--- src/rtl/sda_out_ctrl_if.sv ---
// SDA output controller bus bundle: pad levels, controller mode/TX bit and status.
// master = slave-controller/pad side that drives the inputs, slave = sda_out_ctrl.
interface sda_out_ctrl_if;
    logic       scl_in;
    logic       sda_in;
    logic [1:0] sda_mode;
    logic       tx_out;
    logic       clear_collision;
    logic       sda_out;
    logic       sda_oe;
    logic       hold_busy;
    logic       collision;

    modport master (
        output scl_in, sda_in, sda_mode, tx_out, clear_collision,
        input  sda_out, sda_oe, hold_busy, collision
    );

    modport slave (
        input  scl_in, sda_in, sda_mode, tx_out, clear_collision,
        output sda_out, sda_oe, hold_busy, collision
    );
endinterface

--- src/rtl/sda_out_ctrl.sv ---
// Registered SDA output controller: updates SDA only HOLD_CYCLES after each synced SCL fall.
// Optional collision detection/forced release is built when SDA_COLLISION_DETECT_EN is defined.
module sda_out_ctrl #(
    parameter int HOLD_CYCLES = 4,
    parameter int SYNC_STAGES = 2
) (
    input  logic         clk,
    input  logic         rst,
    sda_out_ctrl_if.slave bus
);

    localparam int CNT_W = $clog2(HOLD_CYCLES + 1);
    localparam logic [CNT_W-1:0] HOLD_LOAD = CNT_W'(HOLD_CYCLES);
    localparam logic [CNT_W-1:0] CNT_ONE   = CNT_W'(1);

    typedef enum logic [1:0] {
        IDLE   = 2'd0,
        HOLD   = 2'd1,
        TRACK  = 2'd2,
        FROZEN = 2'd3
    } state_t;

    state_t           state;
    state_t           state_nxt;
    logic [CNT_W-1:0] cnt;
    logic [CNT_W-1:0] cnt_nxt;
    logic             sda_q;
    logic             sda_fsm;
    logic             sda_nxt;

    logic [SYNC_STAGES-1:0] scl_sync;
    logic                   scl_s;
    logic                   scl_q;
    logic                   fall;
    logic                   rise;
    logic                   target;

    // SCL synchroniser; resets to 1 so an idle bus produces no spurious edge
    always_ff @(posedge clk or posedge rst) begin
        if (rst) begin
            scl_sync <= '1;
            scl_q    <= 1'b1;
        end else begin
            scl_sync <= {scl_sync[SYNC_STAGES-2:0], bus.scl_in};
            scl_q    <= scl_s;
        end
    end

    assign scl_s = scl_sync[SYNC_STAGES-1];
    assign fall  = scl_q & ~scl_s;
    assign rise  = ~scl_q & scl_s;

    always_comb begin
        target = 1'b1;
        case (bus.sda_mode)
            2'b00:   target = 1'b1;
            2'b01:   target = 1'b0;
            2'b10:   target = 1'b1;
            2'b11:   target = bus.tx_out;
            default: target = 1'b1;
        endcase
    end

    // Release (mode 00) overrides every state transition
    always_comb begin
        state_nxt = state;
        cnt_nxt   = cnt;
        sda_fsm   = sda_q;
        if (bus.sda_mode == 2'b00) begin
            state_nxt = IDLE;
            cnt_nxt   = '0;
            sda_fsm   = 1'b1;
        end else begin
            case (state)
                IDLE: begin
                    sda_fsm = 1'b1;
                    if (scl_s) begin
                        state_nxt = FROZEN;
                    end else begin
                        state_nxt = HOLD;
                        cnt_nxt   = HOLD_LOAD;
                    end
                end
                HOLD: begin
                    if (rise) begin
                        state_nxt = FROZEN;
                        cnt_nxt   = '0;
                    end else if (cnt == CNT_ONE) begin
                        state_nxt = TRACK;
                        cnt_nxt   = '0;
                        sda_fsm   = target;
                    end else begin
                        cnt_nxt = cnt - CNT_ONE;
                    end
                end
                TRACK: begin
                    if (rise) begin
                        state_nxt = FROZEN;
                    end else begin
                        sda_fsm = target;
                    end
                end
                FROZEN: begin
                    if (fall) begin
                        state_nxt = HOLD;
                        cnt_nxt   = HOLD_LOAD;
                    end
                end
                default: begin
                    state_nxt = IDLE;
                    cnt_nxt   = '0;
                    sda_fsm   = 1'b1;
                end
            endcase
        end
    end

`ifdef SDA_COLLISION_DETECT_EN
    logic [SYNC_STAGES-1:0] sda_sync;
    logic                   sda_s;
    logic                   coll_q;
    logic                   coll_set;
    logic                   coll_nxt;

    always_ff @(posedge clk or posedge rst) begin
        if (rst) begin
            sda_sync <= '1;
        end else begin
            sda_sync <= {sda_sync[SYNC_STAGES-2:0], bus.sda_in};
        end
    end

    assign sda_s = sda_sync[SYNC_STAGES-1];

    // We released SDA but the bus reads low as SCL rises: another master owns the bit
    assign coll_set = (bus.sda_mode == 2'b11) & rise & sda_q & ~sda_s;
    assign coll_nxt = coll_set | (coll_q & ~bus.clear_collision);

    always_ff @(posedge clk or posedge rst) begin
        if (rst) begin
            coll_q <= 1'b0;
        end else begin
            coll_q <= coll_nxt;
        end
    end

    assign sda_nxt       = coll_nxt ? 1'b1 : sda_fsm;
    assign bus.collision = coll_q;
`else
    assign sda_nxt       = sda_fsm;
    assign bus.collision = 1'b0;
`endif

    always_ff @(posedge clk or posedge rst) begin
        if (rst) begin
            state <= IDLE;
            cnt   <= '0;
            sda_q <= 1'b1;
        end else begin
            state <= state_nxt;
            cnt   <= cnt_nxt;
            sda_q <= sda_nxt;
        end
    end

    assign bus.sda_out   = sda_q;
    assign bus.sda_oe    = ~sda_q;
    assign bus.hold_busy = (state == HOLD);

endmodule

--- src/flat_wrapper.sv ---
// flat-port wrapper written by rule: the top's interface ports become plain ports
module sda_out_ctrl_flat 
#(
    parameter int HOLD_CYCLES = 4,
    parameter int SYNC_STAGES = 2
)
  (clk, rst, bus_scl_in, bus_sda_in, bus_sda_mode, bus_tx_out, bus_clear_collision, bus_sda_out, bus_sda_oe, bus_hold_busy, bus_collision);
  sda_out_ctrl_if bus_i ();
  input  logic clk;
  input  logic rst;
  input wire logic [$bits(bus_i.scl_in)-1:0] bus_scl_in;
  input wire logic [$bits(bus_i.sda_in)-1:0] bus_sda_in;
  input wire logic [$bits(bus_i.sda_mode)-1:0] bus_sda_mode;
  input wire logic [$bits(bus_i.tx_out)-1:0] bus_tx_out;
  input wire logic [$bits(bus_i.clear_collision)-1:0] bus_clear_collision;
  output wire logic [$bits(bus_i.sda_out)-1:0] bus_sda_out;
  output wire logic [$bits(bus_i.sda_oe)-1:0] bus_sda_oe;
  output wire logic [$bits(bus_i.hold_busy)-1:0] bus_hold_busy;
  output wire logic [$bits(bus_i.collision)-1:0] bus_collision;
  assign bus_i.scl_in = bus_scl_in;
  assign bus_i.sda_in = bus_sda_in;
  assign bus_i.sda_mode = bus_sda_mode;
  assign bus_i.tx_out = bus_tx_out;
  assign bus_i.clear_collision = bus_clear_collision;
  assign bus_sda_out = bus_i.sda_out;
  assign bus_sda_oe = bus_i.sda_oe;
  assign bus_hold_busy = bus_i.hold_busy;
  assign bus_collision = bus_i.collision;
  sda_out_ctrl #(.HOLD_CYCLES(HOLD_CYCLES), .SYNC_STAGES(SYNC_STAGES)) u_core (.clk(clk), .rst(rst), .bus(bus_i));
endmodule
--- config.mk ---
export PLATFORM = asap7
export DESIGN_NAME = sda_out_ctrl_flat
export DESIGN_NICKNAME = d
export VERILOG_FILES = /design/src/rtl/sda_out_ctrl_if.sv /design/src/rtl/sda_out_ctrl.sv /design/src/flat_wrapper.sv
export SDC_FILE = /design/constraint.sdc
export NUM_CORES = 1
export LEC_CHECK = 0
export ABC_AREA = 1
export ABC_CLOCK_PERIOD_IN_PS = 420
export BUFFER_PORTS_ARGS = -buffer_cell BUFx2_ASAP7_75t_R
export CAP_MARGIN = 10
export CORE_MARGIN = 3
export CORE_UTILIZATION = 32
export CORNER = WC
export DETAILED_ROUTE_END_ITERATION = 7
export GPL_TIMING_DRIVEN = 1
export HOLD_SLACK_MARGIN = 8.0
export SKIP_LAST_GASP = 1
export SYNTH_ARGS = -nofsm -noshare
export SYNTH_HDL_FRONTEND = slang
export SYNTH_SLANG_ARGS = --single-unit
--- constraint.sdc ---
# times in ps, capacitances in fF
create_clock -name clk -period 420 [get_ports clk]
set_input_delay 42 -clock clk [delete_from_list [all_inputs] [get_ports clk]]
set_output_delay 42 -clock clk [all_outputs]
set_load 2 [all_outputs]
==> summary.txt, run 1 <==
Outcome
  • Status: completed

Logic synthesis
  • Avg Cell Area, Syn: 0.1225 µm²
  • Synth Cell Area: approximately 9.8 µm²
  • Syn. warnings: 1
  • Register area share after synthesis: 34.82%
  • Library cells used by synthesis: 19
  • Yosys reg bits: 9
  • Post-synthesis cell count: 80

Clocking
  • CTS Buf Count: 3
  • Longest Clk Path Bufs: 2
  • Clock Tree Root: BUFx2
  • Worst-Skew Late Latency: 58 ps
  • Clock Sinks: 9
  • CTS clk-pin slew, worst paths: ~29 ps
  • TritonCTS clock tree: built
  • Number of setup buffers added after CTS: 0
  • H-Tree Depth: 1

Floorplanning
  • Die H: 11.53 µm
  • Core Area: 28.26 µm²
  • Row cnt: 19
  • Starting Density: 34.68%
  • Die width: about 12 µm
  • I/O pin cnt: 12
  • Die area: 133.0 µm²

Detailed routing
  • Via/cell ratio: 4.871
  • Drt first pass iters: 1
  • DR WL/cell: 1.200 µm
  • M4 Routed Length: 12 µm
  • Post-Route WL: 168 µm
  • M3 wire len: 82 µm
  • Vias: 682
  • Post-DRT Antenna Nets: 0
  • Initial DRC count: 0
  • DRC violations left: 0
  • WL M2: 58 µm

Hold path
  • Class of the worst hold path: input port to async pin

STA
  • Final hold violation count: 0
  • Peak Freq: 2668 MHz
  • Final setup fails: 0
  • Final Critical Period: 374.9 ps
  • RSZ-0062 raised after global routing: no
  • Rel. slew slack: 57.23%
  • Worst Skew: 4.836 ps
  • Setup TNS: 0 ps
  • Final setup margin: 45.14 ps
  • Crit share post-route: 89.25%
  • Slew Viols, Final: 0
  • Least-Margin Pin Slew: 136.9 ps

Layout
  • Commonest non-fill, non-tap cell in the layout: NAND2x1
  • Commonest non-fill, non-tap cells in the layout: NAND2x1 (17), OAI21x1 (15), BUFx2 (14)
  • Area added between synthesis and finish: 26.63%
  • N_diodes: 0
  • Post-layout nets: 111
  • Share of post-route cells with drive strength above 1: 24.51%

Setup path
  • CP Launch Point: u_core.state[0]
  • Critical path capture point type: flip-flop
  • Startpoint Class: flip-flop
  • CP max FO: 5
  • Critical path type: flip-flop to flip-flop
  • Crit Reg-Reg Startpoint: u_core.state[0]
  • CP arrival: about 400 ps
  • Critical path required time: 447 ps

GRT
  • First-pass GRT wire length: 292 µm
  • Vias in the first global route: roughly 680
  • GRT Resource Usage Total: 1.693%
  • Largest net degree at the start of global routing: 10
  • Grt ovf: 0

Power and ir drop
  • LEAKAGE: 102.2 nW
  • Seq pwr share: 27.8%
  • VDD IR max: 0.004842 V
  • Part of the power in combinational logic: 57.9%
  • Internal Pwr Total: ~0.000076 W
  • PwrDens: 11510 mW/mm²
  • Net Switching: 0.00006667 W
  • Share of total power in the clock network: 14.3%
  • Net Sw Frac: a little under half

Placement
  • Gp weighted congestion: 0.4400
  • Final HPWL DP: 151.2 µm
  • Buffers added on ports: 8
  • Pre-CTS setup slack: around 44 ps

Job
  • Max_cap viols: 0
[worst paths after layout]
kind                                      endpoint  slack (ps)  depth (start not counted)
worst min register to register  u_core.scl_sync[1]          71                          1
worst max register to register  u_core.bus.sda_out          45                          7
worst min-delay path                 u_core.cnt[0]          10                          2
max in group asynchronous       u_core.bus.sda_out         335                          2
worst max-delay path            u_core.bus.sda_out          45                          7
min in group clk                u_core.scl_sync[0]          34                          3
[metrics by stage]
stage | util (%) | area (µm²) | total power, W | hold WS [ps] | cells
after CTS | 43.91 | 12.41 | 0.0001447 | 9.520 | 140
after global placement | 41.90 | 11.84 | 0.0001229 | 48.99 | 134
after floorplan | - | 10.15 | 0.0001109 | 23.14 | 88
after global routing | 43.91 | 12.41 | 0.0001509 | 9.186 | 140
final | 43.91 | 12.41 | 0.0001428 | 9.763 | 140
after detailed placement | 41.90 | 11.84 | 0.0001239 | 49.00 | 134
[layer usage]
layer	vias to the layer above	share of wire [%]	track usage, %
M4	11	7.1	1.212
M1	280	-	-
M5	0	8.3	0.8646
M7	-	0	0
M2	364	35	3.047
M3	27	49	3.211
M6	0	0	0
[state kept, by name (all words and copies together) (netlist names)]
| name | flops |
|---|---|
| u_core.bus.sda_out | 1 |
| u_core.cnt | 3 |
| u_core.scl_q | 1 |
| u_core.scl_sync | 2 |
| u_core.state | 2 |
[power by group through the flow]
stage | clock, W | sequential, W | combinational (W)
after floorplan | 0 | 0.0000399 | 0.0000710
after global placement | 0 | 0.0000401 | 0.0000828
after detailed placement | 0 | 0.0000404 | 0.0000835
after CTS | 0.0000208 | 0.0000399 | 0.0000841
after global routing | 0.0000215 | 0.0000407 | 0.0000886
final | 0.0000204 | 0.0000397 | 0.0000828
[cells in the mapped netlist (all sizes together)]
master / count / share of area (%)
NAND3: 2 / 3.3
NAND2: 19 / 18
BUF: 1 / 0.74
OA21: 1 / 1.0
AND4: 1 / 1.0
DFFASRHQN: 9 / 35
AND3: 2 / 1.8
OR3: 1 / 0.89
INV: 15 / 7.4
NOR2: 7 / 6.3
OAI21: 15 / 18
TIELO: 1 / 0.45
TIEHI: 1 / 0.45
AND2: 2 / 1.8
XOR2: 1 / 1.6
AOI21: 2 / 2.4
[worst max-delay path, cell delays in order, from the launching register on]
cell and delay, ps:
DFFASRHQNx1 124, INVx3 31, NAND2x1 44, NOR2x1 35, NAND2x1 36, AND2x2 40
NAND2x1 15, OAI21x1 19
[cells by family after synthesis]
kind of cell	count (synthesis)	share of synthesized area [%]
simple gates	34	33.18
buf+inv	16	8.185
other cells	2	0.8929
flops	9	34.82
compound gates	18	21.28
xor+xnor	1	1.637
[timing repair]
item | 4_1_cts | 5_1_grt
gates resized for setup | 0 | 0
hold endpoints to repair | 1 | 0
hold buffers | 2 | 0
[cell type report]
cell class                      count  area [µm²]
Tie cell                           10      0.4374
Inverter                           15      0.7290
Multi-Input combinational cell     53       5.497
Fill cell                         156       15.85
Timing Repair Buffer               11      0.8019
Sequential cell                     9       3.412
Clock buffer                        4      0.4228
Tap cell                           38       1.108
No activity file was read; power rests on OpenSTA's default activity.
==> run 2, diff against run 1 <==
- BUFFER_PORTS_ARGS: -buffer_cell BUFx2_ASAP7_75t_R -> unset
- DONT_BUFFER_PORTS: unset -> 1
==> run 2 against run 1 <==
Maximum frequency down 1.1%. Total power decreased by 3.6%. Sequential share of layout area grew 1.2 points. Highest routed layer unchanged. Setup slack worse by 4.2 ps. Sequential cell count stayed put. Wire length decreased by 0.60%. Largest power group unchanged.
==> summary.txt, run 2 (synthesis gave the netlist of run 1 again) <==
Layout
  • Final core utilization: 42.11% (-1.8 points)
  • N_diodes: 0 (unchanged)
  • Share of post-route cells with drive strength above 1: 18.95% (-5.6 points)
  • Max reg flops: 3 (unchanged)
  • Largest regs: u_core.cnt x3, u_core.scl_sync x2, u_core.state x2
  • Commonest non-fill, non-tap cell in the layout: NAND2x1
  • Commonest non-fill, non-tap cells in the layout: NAND2x1 (17), OAI21x1 (15), INVx1 (11)
  • Area added between synthesis and finish: 21.43%
  • Post-layout nets: 104 (-6.3%)
  • Register name with the most flops: u_core.cnt

STA
  • Final hold violation count: 0 (unchanged)
  • Slew Viols, Final: 0 (unchanged)
  • Setup TNS: 0 ps (unchanged)
  • Crit share post-route: 90.25% (+1.0 points)
  • Rel. slew slack: 57.85% (+0.63 points)
  • Final Critical Period: 379.0 ps (+4.183 ps)
  • Least-Margin Pin Slew: 134.9 ps (-2.001 ps)
  • Peak Freq: 2638 MHz (-1.1%)
  • RSZ-0062 raised after global routing: no
  • Final setup fails: 0 (unchanged)
  • Worst Skew: 4.518 ps (-0.3172 ps)

Clocking
  • CTS clk-pin slew, worst paths: 29 ps (about the same)
  • Clock Sinks: 9 (unchanged)
  • Clock Tree Root: BUFx2
  • H-Tree Depth: 1 (unchanged)
  • CTS Buf Count: 3 (unchanged)
  • Number of setup buffers added after CTS: 0 (unchanged)
  • Longest Clk Path Bufs: 2 (unchanged)
  • TritonCTS clock tree: built
  • Worst-Skew Late Latency: 58 ps (about the same)

Detailed routing
  • Post-DRT Antenna Nets: 0 (unchanged)
  • DR WL/cell: 1.256 µm (+4.6%)
  • DRC violations left: 0 (unchanged)
  • Via/cell ratio: 4.782 (-1.8%)
  • Vias: 636 (-6.7%)
  • Initial DRC count: 17 (+17)
  • Post-Route WL: 167 µm (-0.60%)
  • Drt first pass iters: 2 (+1)

Setup path
  • Reg-to-reg slack, setup: 41 ps (-4 ps)
  • Critical path capture point type: flip-flop
  • Reg-to-Reg End: u_core.bus.sda_out
  • FF-to-FF path depth: 7 (unchanged)
  • CP max FO: 5 (unchanged)
  • Slowest CP cell: DFFASRHQNx1
  • Critical path type: flip-flop to flip-flop
  • Crit-path cells: INVx3, NAND2x1, NOR2x1, NAND2x1, AND2x2, NAND2x1, OAI21x1
  • Max stage delay on crit path: 125 ps (+2 ps)
  • CP most frequent cell: NAND2x1
  • CP arrival: 407 ps (+5 ps)
  • Startpoint Class: flip-flop
  • Critical path required time: 448 ps (about the same)
  • Crit Reg-Reg Startpoint: u_core.state[0]

GRT
  • Grt ovf: 0 (unchanged)
  • Largest net degree at the start of global routing: 10 (unchanged)
  • First-pass GRT wire length: 278 µm (-4.8%)
  • GRT Resource Usage Total: 1.632% (-0.061 points)
  • Vias in the first global route: 622 (-8.1%)

Power and ir drop
  • Total Power: 0.0001378 W (-3.6%)
  • VDD IR max: 0.004938 V (+2.0%)
  • PwrDens: 11580 mW/mm² (+0.58%)
  • LEAKAGE: 95.09 nW (-7.0%)

Floorplanning
  • Row cnt: 19 (unchanged)
  • I/O pin cnt: 12 (unchanged)
  • Starting Density: 34.68% (unchanged)
  • Die H: 11.53 µm (unchanged)
  • Die width: 11.53 µm (unchanged)
  • Core Area: 28.26 µm² (unchanged)
  • Die area: 133.0 µm² (unchanged)

Hold path
  • Class of the worst hold path: input port to async pin

Placement
  • Final HPWL DP: 146.3 µm (-3.2%)
  • Buffers added on ports: 0 (-8)
  • Gp weighted congestion: 0.4427 (+0.61%)

Job
  • Max_cap viols: 0 (unchanged)

Outcome
  • Status: completed
-- run 2: worst max path at each step --
| stage | startpoint | endpoint | cells after the start |
|---|---|---|---|
| final | u_core.state[0] | u_core.bus.sda_out | 7 |
| after detailed placement | u_core.state[0] | u_core.bus.sda_out | 7 |
| after CTS | u_core.state[0] | u_core.bus.sda_out | 7 |
| after global placement | u_core.state[0] | u_core.state[1] | 7 |
| after floorplan | u_core.state[0] | u_core.bus.sda_out | 7 |
| after global routing | u_core.state[0] | u_core.bus.sda_out | 7 |
-- run 2: stage by stage --
| stage | hold slack [ps] | cells | setup slack [ps] | area (µm²) |
|---|---|---|---|---|
| floorplan | 23.14 | 88 | 67.59 | 10.15 |
| detailed placement | 23.28 | 125 | 43.16 | 11.18 |
| CTS | 9.843 | 133 | 38.78 | 11.90 |
| global route | 8.089 | 133 | 26.20 | 11.90 |
| finish | 9.485 | 133 | 40.96 | 11.90 |
| global placement | 23.26 | 125 | 46.05 | 11.18 |
-- run 2: timing repair --
action	CTS	global route
endpoints found under the hold margin	10	0
hold buffers	4	0
resized for setup	0	0
-- run 2: critical path, delay by kind of cell, from the launching register on --
kind | cells | cell delay [ps]
AOI/OAI and AO/OA | 1 | 19
DFF | 1 | 125
and+or+nand+nor | 5 | 172
buffers and inverters | 1 | 32
-- run 2: per-layer routing --
layer / up-vias / routed length, µm / track usage [%]
M7: - / 0 / 0
M6: 0 / 0 / 0
M5: 0 / 14 / 0.8050
M4: 8 / 16 / 1.449
M3: 21 / 79 / 2.944
M2: 341 / 56 / 2.897
M1: 266 / - / -
-- run 2: power by group --
group	switching (W)	internal (W)	total (W)	leakage, nW
Combinational	0.0000474	0.0000293	0.0000768	66.3
Sequential	0.0000109	0.0000295	0.0000405	21.7
Clock	0.00000710	0.0000134	0.0000205	7.07
Total	0.0000654	0.0000723	0.000138	95.1
-- run 2: cell type report --
cell class	instances	area, µm²
Clock buffer	4	0.4228
Fill cell	161	16.36
Inverter	15	0.7290
Multi-Input combinational cell	53	5.497
Sequential cell	9	3.412
Tap cell	38	1.108
Tie cell	10	0.4374
Timing Repair Buffer	4	0.2916
==> run 3, diff against run 2 <==
- CORE_UTILIZATION: 32 -> 50
- PLACE_DENSITY: unset -> 0.68
==> run 3 against run 2 <==
Setup slack better by 0.61 ps. Wire length is 1.2% higher. Largest power group unchanged. Highest routed layer unchanged. Total power is 4.3% lower. Largest cell class unchanged. Count of clock-buffer cells in the layout stayed put.
==> summary.txt, run 3 (synthesis gave the netlist of run 1 again) <==
Detailed routing
  • Initial DRC count: 1 (-16)
  • Post-DRT Antenna Nets: 0 (unchanged)
  • DR WL/cell: 1.352 µm (+7.7%)
  • Drt first pass iters: 2 (unchanged)
  • Vias: 648 (+1.9%)
  • DRC violations left: 0 (unchanged)
  • Via/cell ratio: 5.184 (+8.4%)
  • Post-Route WL: 169 µm (+1.2%)

Setup path
  • Max stage delay on crit path: 124 ps (about the same)
  • Critical path required time: 448 ps (about the same)
  • CP arrival: 407 ps (about the same)
  • Startpoint Class: flip-flop
  • CP most frequent cell: NAND2x1
  • Critical path type: flip-flop to flip-flop
  • Critical path capture point type: flip-flop
  • Crit path buffers/inverters: 1 (unchanged)
  • Crit-path cells: INVx3, NAND2x1, NOR2x1, NAND2x1, AND2x2, NAND2x1, OAI21x1
  • Slowest CP cell: DFFASRHQNx1
  • Crit-path leading delay family: simple AND/OR/NAND/NOR gates
  • CP max FO: 5 (unchanged)

Layout
  • Register name with the most flops: u_core.cnt
  • N_diodes: 0 (unchanged)
  • Commonest non-fill, non-tap cell in the layout: NAND2x1
  • Post-layout nets: 104 (unchanged)
  • Commonest non-fill, non-tap cells in the layout: NAND2x1 (17), OAI21x1 (15), INVx1 (11)
  • Largest regs: u_core.cnt x3, u_core.scl_sync x2, u_core.state x2
  • Area added between synthesis and finish: 17.71%
  • Sequential cell area: 3.412 µm² (unchanged)
  • Area of the multi-input gates: 5.497 µm² (unchanged)
  • Share of post-route cells with drive strength above 1: 18.95% (unchanged)
  • Filler instances: 113 (-30%)
  • Post-route insts no fill: 125 (-6.0%)
  • Max reg flops: 3 (unchanged)

GRT
  • First-pass GRT wire length: 274 µm (-1.4%)
  • Vias in the first global route: 616 (-0.96%)
  • Largest net degree at the start of global routing: 10 (unchanged)
  • GRT Resource Usage Total: 1.964% (+0.33 points)
  • Grt ovf: 0 (unchanged)

Floorplanning
  • Core Area: 17.71 µm² (-37%)
  • I/O pin cnt: 12 (unchanged)
  • Row cnt: 15 (-4)
  • Die width: 10.43 µm (-9.6%)
  • Die area: 108.7 µm² (-18%)
  • Die H: 10.43 µm (-9.6%)
  • Starting Density: 55.31% (+21 points)

Clocking
  • H-Tree Depth: 1 (unchanged)
  • Number of setup buffers added after CTS: 0 (unchanged)
  • CTS clk-pin slew, worst paths: 27 ps (-2 ps)
  • Longest Clk Path Bufs: 2 (unchanged)
  • CTS Buf Count: 3 (unchanged)
  • Worst-Skew Late Latency: 57 ps (about the same)
  • Post-cts resize count: 0 (unchanged)
  • TritonCTS clock tree: built
  • Clock Tree Root: BUFx2
  • Clock Sinks: 9 (unchanged)

Placement
  • Buffers added on ports: 0 (unchanged)
  • Final HPWL DP: 141.7 µm (-3.1%)
  • Placed Instances: 117 (-6.4%)
  • Gp weighted congestion: 0.4832 (+9.1%)

Job
  • Max_cap viols: 0 (unchanged)

Power and ir drop
  • LEAKAGE: 91.79 nW (-3.5%)
  • VDD IR max: 0.003453 V (-30%)
  • Total Power: 0.0001318 W (-4.3%)
  • PwrDens: 11430 mW/mm² (-1.3%)

STA
  • Setup TNS: 0 ps (unchanged)
  • Final hold violation count: 0 (unchanged)
  • Crit share post-route: 90.10% (-0.14 points)
  • RSZ-0062 raised after global routing: no
  • Final setup fails: 0 (unchanged)
  • Final Critical Period: 378.4 ps (-0.6052 ps)
  • Peak Freq: 2642 MHz (+0.16%)
  • Rel. slew slack: 57.82% (about the same)
  • Hold WS: 11.40 ps (+1.920 ps)
  • Least-Margin Pin Slew: 135.0 ps (+0.1116 ps)
  • Slew Viols, Final: 0 (unchanged)
  • Worst Skew: 4.691 ps (+0.1724 ps)

Hold path
  • Class of the worst hold path: input port to async pin

Outcome
  • Status: completed
-- run 3: power breakdown --
group | switching [W] | internal, W
clock network | 0.00000653 | 0.00000747
logic | 0.0000479 | 0.0000293
registers | 0.0000110 | 0.0000296
total | 0.0000654 | 0.0000663
-- run 3: path summary, 6_finish.rpt --
check,start,endpoint,slack [ps],cells after the start
worst max-delay path,u_core.state[0],u_core.bus.sda_out,42,7
worst min-delay path,rst,u_core.cnt[0],11,2
worst max register to register,u_core.state[0],u_core.bus.sda_out,42,7
worst min register to register,u_core.scl_sync[0],u_core.scl_sync[1],69,1
max in group asynchronous,rst,u_core.scl_sync[1],335,2
min in group clk,bus_scl_in,u_core.scl_sync[0],13,2
-- run 3: worst register-to-register path, stage delays in order (launching register included) --
cell and delay (ps):
DFFASRHQNx1 124, INVx3 33, NAND2x1 47, NOR2x1 37, NAND2x1 37, AND2x2 40
NAND2x1 14, OAI21x1 19
-- run 3: cell type report --
type | count | area share [%]
sequential | 9 | 29.58
tap | 30 | 7.585
tie | 10 | 3.793
inverter | 15 | 6.321
clock buffer | 4 | 2.528
timing repair buffer | 4 | 2.528
multi-input combinational | 53 | 47.66
-- run 3: metal layers --
layer / part of all wire (%) / wire, µm / vias to the layer above / GRT usage [%]
M7: 0 / 0 / - / 0
M6: 0 / 0 / 0 / 0
M5: 8.9 / 15 / 0 / 0.9569
M4: 12 / 20 / 9 / 1.862
M3: 48 / 81 / 25 / 3.584
M2: 31 / 52 / 348 / 3.331
M1: - / - / 266 / -
-- run 3: repair_timing --
item                                   4_1_cts  5_1_grt
setup endpoints to repair                    0        0
hold buffers                                 3        1
endpoints found under the hold margin       10        1
-- run 3: per-stage QoR --
| stage | setup WS [ps] | utilization, % | instance area [µm²] |
|---|---|---|---|
| 6_report | 41.56 | 65.10 | 11.53 |
| 5_1_grt | 28.94 | 65.10 | 11.53 |
| 4_1_cts | 40.92 | 64.69 | 11.46 |
| 3_5_place_dp | 43.72 | 61.81 | 10.95 |
| 3_3_place_gp | 45.65 | 61.81 | 10.95 |
| 2_1_floorplan | 67.59 | - | 10.15 |
